**config.mk**
```make
export PLATFORM = asap7
export DESIGN_NAME = shift_count
export DESIGN_NICKNAME = d
export VERILOG_FILES = /design/src/rtl/shift_count.sv
export SDC_FILE = /design/constraint.sdc
export NUM_CORES = 1
export LEC_CHECK = 0
export ABC_AREA = 1
export BUFFER_PORTS_ARGS = -buffer_cell BUFx2_ASAP7_75t_R
export CORE_ASPECT_RATIO = 0.7
export CORE_MARGIN = 1
export CORE_UTILIZATION = 50
export CORNER = TC
export DETAILED_ROUTE_END_ITERATION = 10
export PLACE_DENSITY = 0.72
export SLEW_MARGIN = 10
export SYNTH_ARGS = -nofsm -noshare
export SYNTH_HDL_FRONTEND = slang
export SYNTH_SLANG_ARGS = --single-unit
```
**constraint.sdc**
```tcl
# times in ps, capacitances in fF
create_clock -name clk -period 590 [get_ports clk]
set_input_delay 29.5 -clock clk [delete_from_list [all_inputs] [get_ports clk]]
set_output_delay 29.5 -clock clk [all_outputs]
set_load 1 [all_outputs]
```
**src/rtl/shift_count.sv**
```systemverilog
// Per-axis motion-event accumulator: classifies signed dx/dy samples and
// publishes saturated per-direction event counts plus same-magnitude flags once per window.
module shift_count #(
  parameter int unsigned DW         = 8,
  parameter int unsigned DEAD_ZONE  = 2,
  parameter int unsigned SAME_TOL   = 1,
  parameter int unsigned WIN_FRAMES = 16
) (
  input  logic          clk,
  input  logic          rst_n,
  input  logic          en,
  input  logic          frame_start,
  input  logic          meas_vld,
  input  logic [DW-1:0] dx,
  input  logic [DW-1:0] dy,
  output logic [4:0]    dxo_cnt,
  output logic [4:0]    dxn_cnt,
  output logic [4:0]    dyo_cnt,
  output logic [4:0]    dyn_cnt,
  output logic          x_same,
  output logic          y_same,
  output logic          cnt_vld
);

  localparam int unsigned CW = 5;
  localparam int unsigned MW = DW + 1;
  localparam logic [CW-1:0] CNT_MAX = '1;
  localparam logic [MW-1:0] DZ      = MW'(DEAD_ZONE);
  localparam logic [MW-1:0] TOL     = MW'(SAME_TOL);
  localparam logic [CW-1:0] WIN     = CW'(WIN_FRAMES);

  typedef enum logic [1:0] {IDLE, ARM, ACCUM} state_t;

  state_t state, state_nx;
  logic open_win, close_win, adv_frame, drop_win;

  logic [CW-1:0] frame_cnt;
  logic [CW-1:0] acc_xo, acc_xn, acc_yo, acc_yn;
  logic [CW-1:0] acc_xo_nx, acc_xn_nx, acc_yo_nx, acc_yn_nx;
  logic [MW-1:0] mag_xo, mag_xn, mag_yo, mag_yn;
  logic [MW-1:0] mag_xo_nx, mag_xn_nx, mag_yo_nx, mag_yn_nx;
  logic [MW-1:0] mag_x, mag_y;
  logic          take, ev_x, ev_y, xo_ev, xn_ev, yo_ev, yn_ev;

  // Magnitude in one extra bit so the most negative input maps to its true size.
  function automatic logic [MW-1:0] abs_ext(input logic [DW-1:0] d);
    logic [MW-1:0] e;
    e = {d[DW-1], d};
    return d[DW-1] ? MW'(~e + MW'(1)) : e;
  endfunction

  function automatic logic [CW-1:0] sat_inc(input logic [CW-1:0] c);
    return (c == CNT_MAX) ? c : c + CW'(1);
  endfunction

  function automatic logic same_mag(input logic [MW-1:0] p, input logic [MW-1:0] n);
    logic [MW-1:0] diff;
    diff = (p >= n) ? p - n : n - p;
    return (p != '0) && (n != '0) && (diff <= TOL);
  endfunction

  // Sample classification; x and y are independent.
  assign take  = (state == ACCUM) && en && meas_vld;
  assign mag_x = abs_ext(dx);
  assign mag_y = abs_ext(dy);
  assign ev_x  = mag_x > DZ;
  assign ev_y  = mag_y > DZ;
  assign xo_ev = take && ev_x && !dx[DW-1];
  assign xn_ev = take && ev_x &&  dx[DW-1];
  assign yo_ev = take && ev_y && !dy[DW-1];
  assign yn_ev = take && ev_y &&  dy[DW-1];

  assign acc_xo_nx = xo_ev ? sat_inc(acc_xo) : acc_xo;
  assign acc_xn_nx = xn_ev ? sat_inc(acc_xn) : acc_xn;
  assign acc_yo_nx = yo_ev ? sat_inc(acc_yo) : acc_yo;
  assign acc_yn_nx = yn_ev ? sat_inc(acc_yn) : acc_yn;
  assign mag_xo_nx = xo_ev ? mag_x : mag_xo;
  assign mag_xn_nx = xn_ev ? mag_x : mag_xn;
  assign mag_yo_nx = yo_ev ? mag_y : mag_yo;
  assign mag_yn_nx = yn_ev ? mag_y : mag_yn;

  always_ff @(posedge clk or negedge rst_n) begin
    if (!rst_n) state <= IDLE;
    else        state <= state_nx;
  end

  // Next state and window control strobes; en low wins over everything.
  always_comb begin
    state_nx  = state;
    open_win  = 1'b0;
    close_win = 1'b0;
    adv_frame = 1'b0;
    drop_win  = 1'b0;
    case (state)
      IDLE: if (en) state_nx = ARM;
      ARM: begin
        if (!en) begin
          state_nx = IDLE;
        end else if (frame_start) begin
          state_nx = ACCUM;
          open_win = 1'b1;
        end
      end
      ACCUM: begin
        if (!en) begin
          state_nx = IDLE;
          drop_win = 1'b1;
        end else if (frame_start) begin
          if (frame_cnt == WIN) close_win = 1'b1;
          else                  adv_frame = 1'b1;
        end
      end
      default: state_nx = IDLE;
    endcase
  end

  // Accumulators, last magnitudes, frame counter and published outputs.
  always_ff @(posedge clk or negedge rst_n) begin
    if (!rst_n) begin
      frame_cnt <= '0;
      acc_xo    <= '0;
      acc_xn    <= '0;
      acc_yo    <= '0;
      acc_yn    <= '0;
      mag_xo    <= '0;
      mag_xn    <= '0;
      mag_yo    <= '0;
      mag_yn    <= '0;
      dxo_cnt   <= '0;
      dxn_cnt   <= '0;
      dyo_cnt   <= '0;
      dyn_cnt   <= '0;
      x_same    <= 1'b0;
      y_same    <= 1'b0;
      cnt_vld   <= 1'b0;
    end else begin
      cnt_vld <= close_win;
      if (open_win || drop_win || close_win) begin
        frame_cnt <= drop_win ? CW'(0) : CW'(1);
        acc_xo    <= '0;
        acc_xn    <= '0;
        acc_yo    <= '0;
        acc_yn    <= '0;
        mag_xo    <= '0;
        mag_xn    <= '0;
        mag_yo    <= '0;
        mag_yn    <= '0;
      end else begin
        acc_xo <= acc_xo_nx;
        acc_xn <= acc_xn_nx;
        acc_yo <= acc_yo_nx;
        acc_yn <= acc_yn_nx;
        mag_xo <= mag_xo_nx;
        mag_xn <= mag_xn_nx;
        mag_yo <= mag_yo_nx;
        mag_yn <= mag_yn_nx;
        if (adv_frame) frame_cnt <= frame_cnt + CW'(1);
      end
      // Publish includes any event landing in the closing cycle.
      if (close_win) begin
        dxo_cnt <= acc_xo_nx;
        dxn_cnt <= acc_xn_nx;
        dyo_cnt <= acc_yo_nx;
        dyn_cnt <= acc_yn_nx;
        x_same  <= same_mag(mag_xo_nx, mag_xn_nx);
        y_same  <= same_mag(mag_yo_nx, mag_yn_nx);
      end
    end
  end

endmodule

```
==> results of run 1 <==
==> state kept, by name (all words and copies together) (netlist names) <==
register / cells
acc_xn: 5
acc_xo: 5
acc_yn: 5
acc_yo: 5
cnt_vld: 1
dxn_cnt: 5
dxo_cnt: 5
dyn_cnt: 5
dyo_cnt: 5
frame_cnt: 5
mag_xn: 9
mag_xo: 9
mag_yn: 9
mag_yo: 9
state: 2
x_same: 1
y_same: 1
==> stage by stage <==
| step | hold slack, ps | TNS [ps] | power (uW) |
|---|---|---|---|
| after floorplan | 8.337 | 0 | 555.9 |
| after global placement | 41.02 | -0.8076 | 609.8 |
| after detailed placement | 40.30 | -11.60 | 615.9 |
| after CTS | 0.7980 | 0 | 732.4 |
| after global routing | 2.209 | 0 | 765.3 |
| final | 2.448 | 0 | 732.3 |
==> worst min-delay path, cell delays in order <==
cell and delay (ps):
BUFx2 13, BUFx3 16, BUFx2 53
==> cells in the mapped netlist, drive strengths merged <==
cell | number | area share, %
AND4 | 5 | 0.44
BUF | 35 | 2.7
NOR2 | 151 | 12
AND3 | 15 | 1.1
AOI22 | 4 | 0.50
OAI21 | 94 | 9.5
FA | 2 | 0.35
DFFASRHQN | 86 | 28
AO21 | 61 | 4.6
INV | 167 | 6.4
NAND2 | 147 | 11
XOR2 | 26 | 3.6
AOI221 | 1 | 0.18
OA211 | 1 | 0.10
AOI21 | 67 | 6.7
AND5 | 4 | 0.40
OR3 | 9 | 0.68
AOI211 | 1 | 0.15
NAND3 | 43 | 6.0
TIEHI | 1 | 0.038
AND2 | 31 | 2.3
OA21 | 19 | 1.7
NOR3 | 8 | 1.1
XNOR2 | 4 | 0.55
==> worst max-delay path by stage <==
stage               startpoint      to  slack (ps)
floorplan                dx[1]  x_same          20
global placement         dy[7]  y_same        -0.8
detailed placement       dx[7]  x_same          -7
CTS                   state[1]  y_same           3
global route          state[1]  y_same         0.2
finish                state[1]  y_same          17
==> what timing repair did <==
item                                   4_1_cts  5_1_grt
setup endpoints to repair                    1        2
gates cloned                                 0        2
endpoints found under the hold margin       29        1
setup buffers                                0        5
resized for setup                            1        6
hold buffers                                 6        1
pin swaps                                    0        2
==> final cells by class <==
class	instances	area (um^2)
inverters	167	7.407
repair buffers	92	7.698
clock inverters	6	1.327
well taps	92	2.683
tie cells	86	3.762
fillers	1240	95.88
clock buffers	10	1.123
multi-input cells	693	72.87
flip-flops and latches	86	32.60
==> layer usage <==
metal	GRT usage (%)	part of all wire (%)	up-vias
M3	17.36	44	452
M4	2.265	10	37
M1	-	-	3315
M5	1.411	1.4	0
M7	0	0	-
M2	26.59	45	4695
M6	0	0	0
==> kinds of logic (layout without fill, tap and decap cells) <==
kind of cell	count (synthesis)	count (layout)	share of synthesized area [%]
flip-flops	86	86	28.15
buffers and inverters	202	275	9.051
XOR/XNOR	30	30	4.167
adder cells (fa/ha/maj)	2	2	0.3525
AO/OA/AOI/OAI	248	248	23.43
other	1	86	0.03776
AND/OR/NAND/NOR	413	413	34.82
==> layout by cell type (no fill, tap or decap), types with 3 or more instances in the layout <==
cell / n
INVx1: 161
NOR2x1: 147
NAND2x1: 143
OAI21x1: 94
DFFASRHQNx1: 86
TIEHIx1: 86
AOI21x1: 67
AO21x1: 61
BUFx2: 49
NAND3x1: 43
BUFx3: 36
AND2x2: 31
XOR2x2: 25
OA21x2: 19
AND3x1: 15
BUFx4: 10
OR3x1: 9
NOR3x1: 8
INVx2: 5
AND4x1: 5
AND5x1: 4
NOR2x2: 4
NAND2x2: 4
AOI22x1: 4
XNOR2x2: 4
BUFx6f: 3
==> power breakdown <==
part           switching [uW]  total [uW]  internal, uW
combinational             318         486           167
clock                    74.5         117          42.8
sequential               8.56         129           121
total                     401         732           331
==> metrics, run 1 <==
outcome=completed; via/cell ratio=6.899; worst-path maximum fanout=5; Die H=14.73 um; global-route usage over all layers=9.753%; antenna-violating nets left=0; WP data required=640 ps; Tmin final=573.2 ps; Layout Cell Area excl Fill=129.5 um^2; unrepaired setup endpoints after global routing=false; Layout area overhead=11.78%; R2R Path Start=state[1]; initial detailed-routing violation count=198; DP Wirelength=1822 um; routed length per placed instance=1.883 um; final net count=1158; Setup WS pre-CTS=-6.613 ps; worst path buffer plus inverter count=5; # diodes=0; first-pass iteration count of the detailed router=4; Cell Rows=46; cell family with the largest share of critical-path delay=simple AND/OR/NAND/NOR gates; Max Cap Viol=0; Initial Util=51.40%; worst vdd ir=2.811 mV; slowest CP cell=DFFASRHQNx1; total core area=225.3 um^2; final number of max-transition violations=0; CP max stage delay=69 ps; Die W=20.19 um; pin count of the biggest net entering global routing=60; most used cell, CP=NAND2x1; Reg2Reg Setup Slack=17 ps; vias=8499; H-Tree Depth=3; sequential fraction of the synthesis area=28.15%; area post-placement=125.5 um^2; Inst Count DP=1202; DRC=0; critical setup path kind=register to register; GPL Wtd Cong=0.5621; syn_area_per_cell=0.1179 um^2; r2r worst-path depth=22; non-filler cells, final=1232; Levels on crit path=22; Worst EP arrival=624 ps; Final Hold Vio Count=0; Leakage Power=0.1030 uW; M2 Wirelength=1038 um; Synth Cell Area=115.8 um^2; total global routing overflow=0; share of layout cells above drive strength 1=17.72%; drt total wl=2320 um; Final Skew=5.572 ps; synth unique cells=32; clk slew on worst S/H paths=33 ps; worst rel slew slack=40.49%; FF+latch count, synth=86; Worst-Skew Late Latency=69 ps; Startpoint Class=register; fin crit share=97.15%; Cell Chain, Critical Path=INVx1, AND3x1, AND2x2, INVx2, AOI21x1, BUFx6f, NAND2x2, BUFx3, NAND2x1, NAND2x1, NAND2x1, FAx1, INVx1, OA21x2, AOI21x1, OAI21x1, NAND3x1, AOI21x1, NOR2x1, NOR2x1, NAND2x1, OAI21x1; Ys Warns=1; largest buffer count on any clock path=2; M3 wire length=1013 um; RR Endpoint=y_same; first-pass GRT wire length=3758 um; Mapped Cells=982; final-report setup violation count=0; M4 WL=235 um; Final WS setup=16.84 ps; Tightest Pin Transition=190.4 ps; TritonCTS clock tree=built; Root Driver=BUFx4; vias in the first global route=7586; power density cells=5656 nW/um^2; Hold WC Path Type=input port to asynchronous set/reset pin; final core utilization=57.45%; cts bufs inserted=9; CTS sink cnt=86; io pins=44; CP endpoint kind=register; Fmax=1745 MHz; IO buf count=43; die area=297.5 um^2
Power figures use the tool's default switching activity.
==> inputs of run 2 (changes only) <==
- CORE_ASPECT_RATIO: 0.7 -> 0.8
- TNS_END_PERCENT: unset -> 10
==> run 2 against run 1 <==
Clock-buffer cell count fell by 1. Design area fell by 0.10%. Critical path type unchanged. Highest routed layer unchanged. First-iteration DRC count down 26%. Setup slack gained 5.2 ps. Global-route usage is 0.41 points lower.
==> metrics, run 2 (same netlist as run 1, synthesis figures left out) <==
vias=8414; M4 WL=210 um; register area=32.60 um^2; slowest CP cell=DFFASRHQNx1; unrepaired setup endpoints after global routing=false; Final Skew=7.120 ps; CP endpoint kind=register; Hold WC Path Type=input port to register; most frequent cells in the layout=162 x INVx1, 148 x NOR2x1, 142 x NAND2x1; worst rel slew slack=35.76%; Fmax=1761 MHz; IO buf count=43; drt total wl=2207 um; Final Hold Vio Count=0; power density cells=5619 nW/um^2; via/cell ratio=6.769; final net count=1161; clk slew on worst S/H paths=33 ps; vias in the first global route=7623; final number of max-transition violations=0; die area=296.9 um^2; r2r worst-path depth=21; Cell Rows=50; antenna-violating nets left=0; total global routing overflow=0; largest buffer count on any clock path=2; H-Tree Depth=3; FILL cells=1242; fin crit share=96.26%; share of layout cells above drive strength 1=17.85%; final core utilization=56.50%; cts bufs inserted=9; setup_tns=0 ps; worst-path maximum fanout=6; Reg2Reg Setup Slack=22 ps; DRC=0; total core area=228.9 um^2; R2R Path Start=state[1]; Worst-Skew Late Latency=71 ps; Initial Util=50.60%; initial detailed-routing violation count=147; Cell Chain, Critical Path=INVx1, AND3x1, AND2x2, INVx1, AOI21x1, BUFx3, BUFx3, NAND3x1, NAND2x1, XOR2x2, NAND2x1, NOR2x1, NAND2x1, OAI21x1, NOR2x1, NAND2x1, NAND2x1, NAND2x1, NOR2x1, NAND2x1, OAI21x1; M3 wire length=1019 um; multi-input logic area=72.87 um^2; Die W=19.02 um; Crit. Startpoint=state[1]; Worst EP arrival=621 ps; Tightest Pin Transition=205.6 ps; Leakage Power=0.1027 uW; M2 Wirelength=943 um; Die H=15.61 um; global-route usage over all layers=9.344%; Max Cap Viol=0; outcome=completed; DP Wirelength=1741 um; first-pass iteration count of the detailed router=2; most used cell, CP=NAND2x1; Tmin final=567.9 ps; RR Endpoint=y_same; CTS sink cnt=86; GPL Wtd Cong=0.5931; # diodes=0; routed length per placed instance=1.776 um; worst vdd ir=1.895 mV; CP max stage delay=71 ps; pin count of the biggest net entering global routing=68; Root Driver=BUFx4; final-report setup violation count=0; TritonCTS clock tree=built; Startpoint Class=register; critical setup path kind=register to register; WP data required=643 ps; Layout area overhead=11.67%; io pins=44; first-pass GRT wire length=3653 um; Worst setup endpoint=y_same; commonest non-fill, non-tap cell in the layout=INVx1
-- run 2: layout make-up --
| type | count | area share, % |
|---|---|---|
| flip-flops and latches | 86 | 25.21 |
| repair buffers | 95 | 6.076 |
| inverters | 167 | 5.715 |
| clock inverters | 7 | 0.7891 |
| clock buffers | 9 | 0.7102 |
| tie cells | 86 | 2.908 |
| well taps | 100 | 2.255 |
| multi-input cells | 693 | 56.34 |
-- run 2: stage by stage --
step,worst slack (ps),area [um^2],cells,hold WS [ps],total power (uW)
finish,22.07,129.3,1243,10.63,726.8
global route,0.6329,129.3,1243,6.692,760.2
floorplan,19.97,119.5,1067,8.337,555.9
detailed placement,0.4126,126.2,1215,36.61,611.8
global placement,5.977,126.2,1215,37.02,607.9
CTS,16.44,128.9,1240,7.993,723.6
-- run 2: power by group --
group	total, uW	internal [uW]	switching [uW]
clock	112	36.4	76.1
sequential	129	121	8.68
combinational	485	170	315
-- run 2: worst min-delay path by stage --
stage	from	endpoint	cells after the start
final	en	state[0]	3
after global routing	en	state[0]	3
after CTS	en	state[0]	3
after detailed placement	rst_n	acc_yo[2]	1
after global placement	rst_n	acc_yo[2]	1
after floorplan	rst_n	acc_xn[0]	0
-- run 2: repair_timing --
action | 4_1_cts | 5_1_grt
setup buffers | 2 | 3
pin swaps | 0 | 1
hold buffers | 7 | 0
hold endpoints to repair | 21 | 0
setup endpoints to repair | 1 | 2
resized for setup | 0 | 4
-- run 2: critical path: cells and delay by family (launching register included) --
family,cells,cell delay (ps)
buffers and inverters,4,91
XOR/XNOR,1,36
AO/OA/AOI/OAI,3,82
AND/OR/NAND/NOR,13,265
flip-flops,1,71
-- run 2: layer usage --
metal  vias to the layer above  global-route usage, %  part of all wire, %
M6                           0                      0                    0
M3                         441                  17.55                   46
M4                          33                  2.022                  9.5
M7                           -                      0                    0
M2                        4621                  24.45                   43
M5                           0                  1.666                  1.5
M1                        3319                      -                    -
==> inputs of run 3 (changes only) <==
- SETUP_SLACK_MARGIN: unset -> 30.0
==> run 3 against run 2 <==
Sequential power about the same. Clock skew is 1.2 ps lower. Sequential share of layout area down 0.41 points. Critical endpoint unchanged. Global-route usage grew 0.16 points. Power up 2.6%. Critical path depth unchanged. Wire length up 2.7%. Non-clock buffer count is 8 higher. Largest power group unchanged. Combinational power grew 3%. Maximum frequency rose by 5.7%. Utilization grew 0.93 points. Setup slack improved by 31 ps.
==> metrics, run 3 (same netlist as run 1, synthesis figures left out) <==
Fmax=1861 MHz; via/cell ratio=6.736; Setup WS pre-CTS=-9.623 ps; DP Wirelength=1777 um; Final Skew=5.884 ps; share of layout cells above drive strength 1=19.36%; worst-path maximum fanout=9; first-pass iteration count of the detailed router=4; WHS Endpoint=state[0]; WP data required=641 ps; Hold WC Path Type=input port to register; pin count of the biggest net entering global routing=63; total core area=228.9 um^2; non-filler cells, final=1252; final core utilization=57.43%; Startpoint Class=register; final-report setup violation count=0; Layout area overhead=13.51%; antenna-violating nets left=0; GPL Wtd Cong=0.5920; unrepaired setup endpoints after global routing=true; Final WS setup=52.66 ps; gr busiest metal=M2; clk slew on worst S/H paths=31 ps; Final Hold Vio Count=0; slowest CP cell=DFFASRHQNx1; DRC=0; worst path buffer plus inverter count=5; Die W=19.02 um; Tmin final=537.3 ps; largest buffer count on any clock path=2; critical setup path kind=register to register; Hold Path Cell Cnt=3; Reg2Reg Setup Slack=53 ps; area post-placement=126.0 um^2; Initial Util=50.60%; Leakage Power=0.1067 uW; power density cells=5670 nW/um^2; global-route usage over all layers=9.505%; CTS sink cnt=86; vias in the first global route=7656; Hold Path Origin=en; die area=296.9 um^2; fin crit share=91.07%; Inst Count DP=1210; H-Tree Depth=3; r2r worst-path depth=21; GRT M3 Usage=18.04%; worst hold slack=14.01 ps; Worst EP arrival=589 ps; worst rel slew slack=28.76%; IO buf count=43; R2R Path Start=state[1]; most frequent cells in the layout=161 x INVx1, 145 x NOR2x1, 136 x NAND2x1; io pins=44; worst vdd ir=2.054 mV; most used cell, CP=NAND2x1; outcome=completed; CP max stage delay=67 ps; M4 Use GR=1.970%; Tightest Pin Transition=228.0 ps; M2 Resource Use GR=24.99%; Root Driver=BUFx4; vias=8434; drt total wl=2266 um; Layout Cell Area excl Fill=131.5 um^2; CP endpoint kind=register; Max Cap Viol=0; commonest non-fill, non-tap cell in the layout=INVx1; cell family with the largest share of critical-path delay=simple AND/OR/NAND/NOR gates; Worst-Skew Late Latency=68 ps; TritonCTS clock tree=built; initial detailed-routing violation count=103; routed length per placed instance=1.810 um; final number of max-transition violations=0; RR Endpoint=y_same; Cell Rows=50; Cell Chain, Critical Path=INVx1, AND3x1, AND2x2, INVx2, AOI21x1, BUFx6f, BUFx6f, AND2x2, NOR2x1, XOR2x2, NAND2x1, NOR2x1, NAND2x1, OAI21x1, BUFx3, NOR3x1, OAI21x1, NAND2x1, NOR2x1, NAND2x1, OAI21x1; cts bufs inserted=9; total global routing overflow=0; final net count=1170; # diodes=0; first-pass GRT wire length=3708 um; Die H=15.61 um
-- run 3: metrics by stage --
stage	setup TNS, ps	power, uW
3_5_place_dp	-9.623	612.0
6_report	0	745.4
5_1_grt	0	778.4
3_3_place_gp	-3.080	607.5
4_1_cts	0	732.6
2_1_floorplan	0	563.3
-- run 3: layer usage --
layer / vias up / wire, um
M6: 0 / 0
M2: 4639 / 968
M5: 0 / 36
M3: 419 / 1050
M4: 38 / 211
M1: 3338 / -
M7: - / 0
-- run 3: report_power, final --
group	leakage, uW	switching, uW	internal, uW
clock	0.00232	73.4	42.5
combinational	0.0915	323	177
sequential	0.0128	8.69	121
-- run 3: repair_timing --
item                                   4_1_cts  5_1_grt
pin swaps                                    4        4
setup buffers                                7        9
cloned                                       1        1
endpoints found under the hold margin       27        0
setup endpoints to repair                    2        2
gates resized for setup                      6       14
hold buffers                                 8        0
-- run 3: worst max-delay path by stage --
stage                         from  endpoint  slack [ps]  cells past startpoint
after floorplan              dx[1]    x_same          30                     23
after global placement       dy[7]    y_same          -3                     20
after detailed placement     dy[7]    y_same         -10                     20
after CTS                 state[1]    y_same          32                     21
after global routing      state[1]    x_same          29                     21
final                     state[1]    y_same          53                     21
-- run 3: final cells by class --
cell class              instances  area (um^2)
clock buffers                  10        1.123
multi-input cells             694        73.54
fillers                      1224        97.44
tie cells                      86        3.762
flip-flops and latches         86        32.60
clock inverters                 6        1.094
well taps                     100        2.916
repair buffers                103        9.025
inverters                     167        7.407
-- run 3: worst register-to-register path, stage by stage, from the launching register on --
cell	delay, ps
DFFASRHQNx1	67
INVx1	13
AND3x1	30
AND2x2	30
INVx2	18
AOI21x1	18
BUFx6f	23
BUFx6f	23
AND2x2	24
NOR2x1	25
XOR2x2	51
NAND2x1	25
NOR2x1	29
NAND2x1	15
OAI21x1	21
BUFx3	29
NOR3x1	15
OAI21x1	16
NAND2x1	13
NOR2x1	12
NAND2x1	11
OAI21x1	12
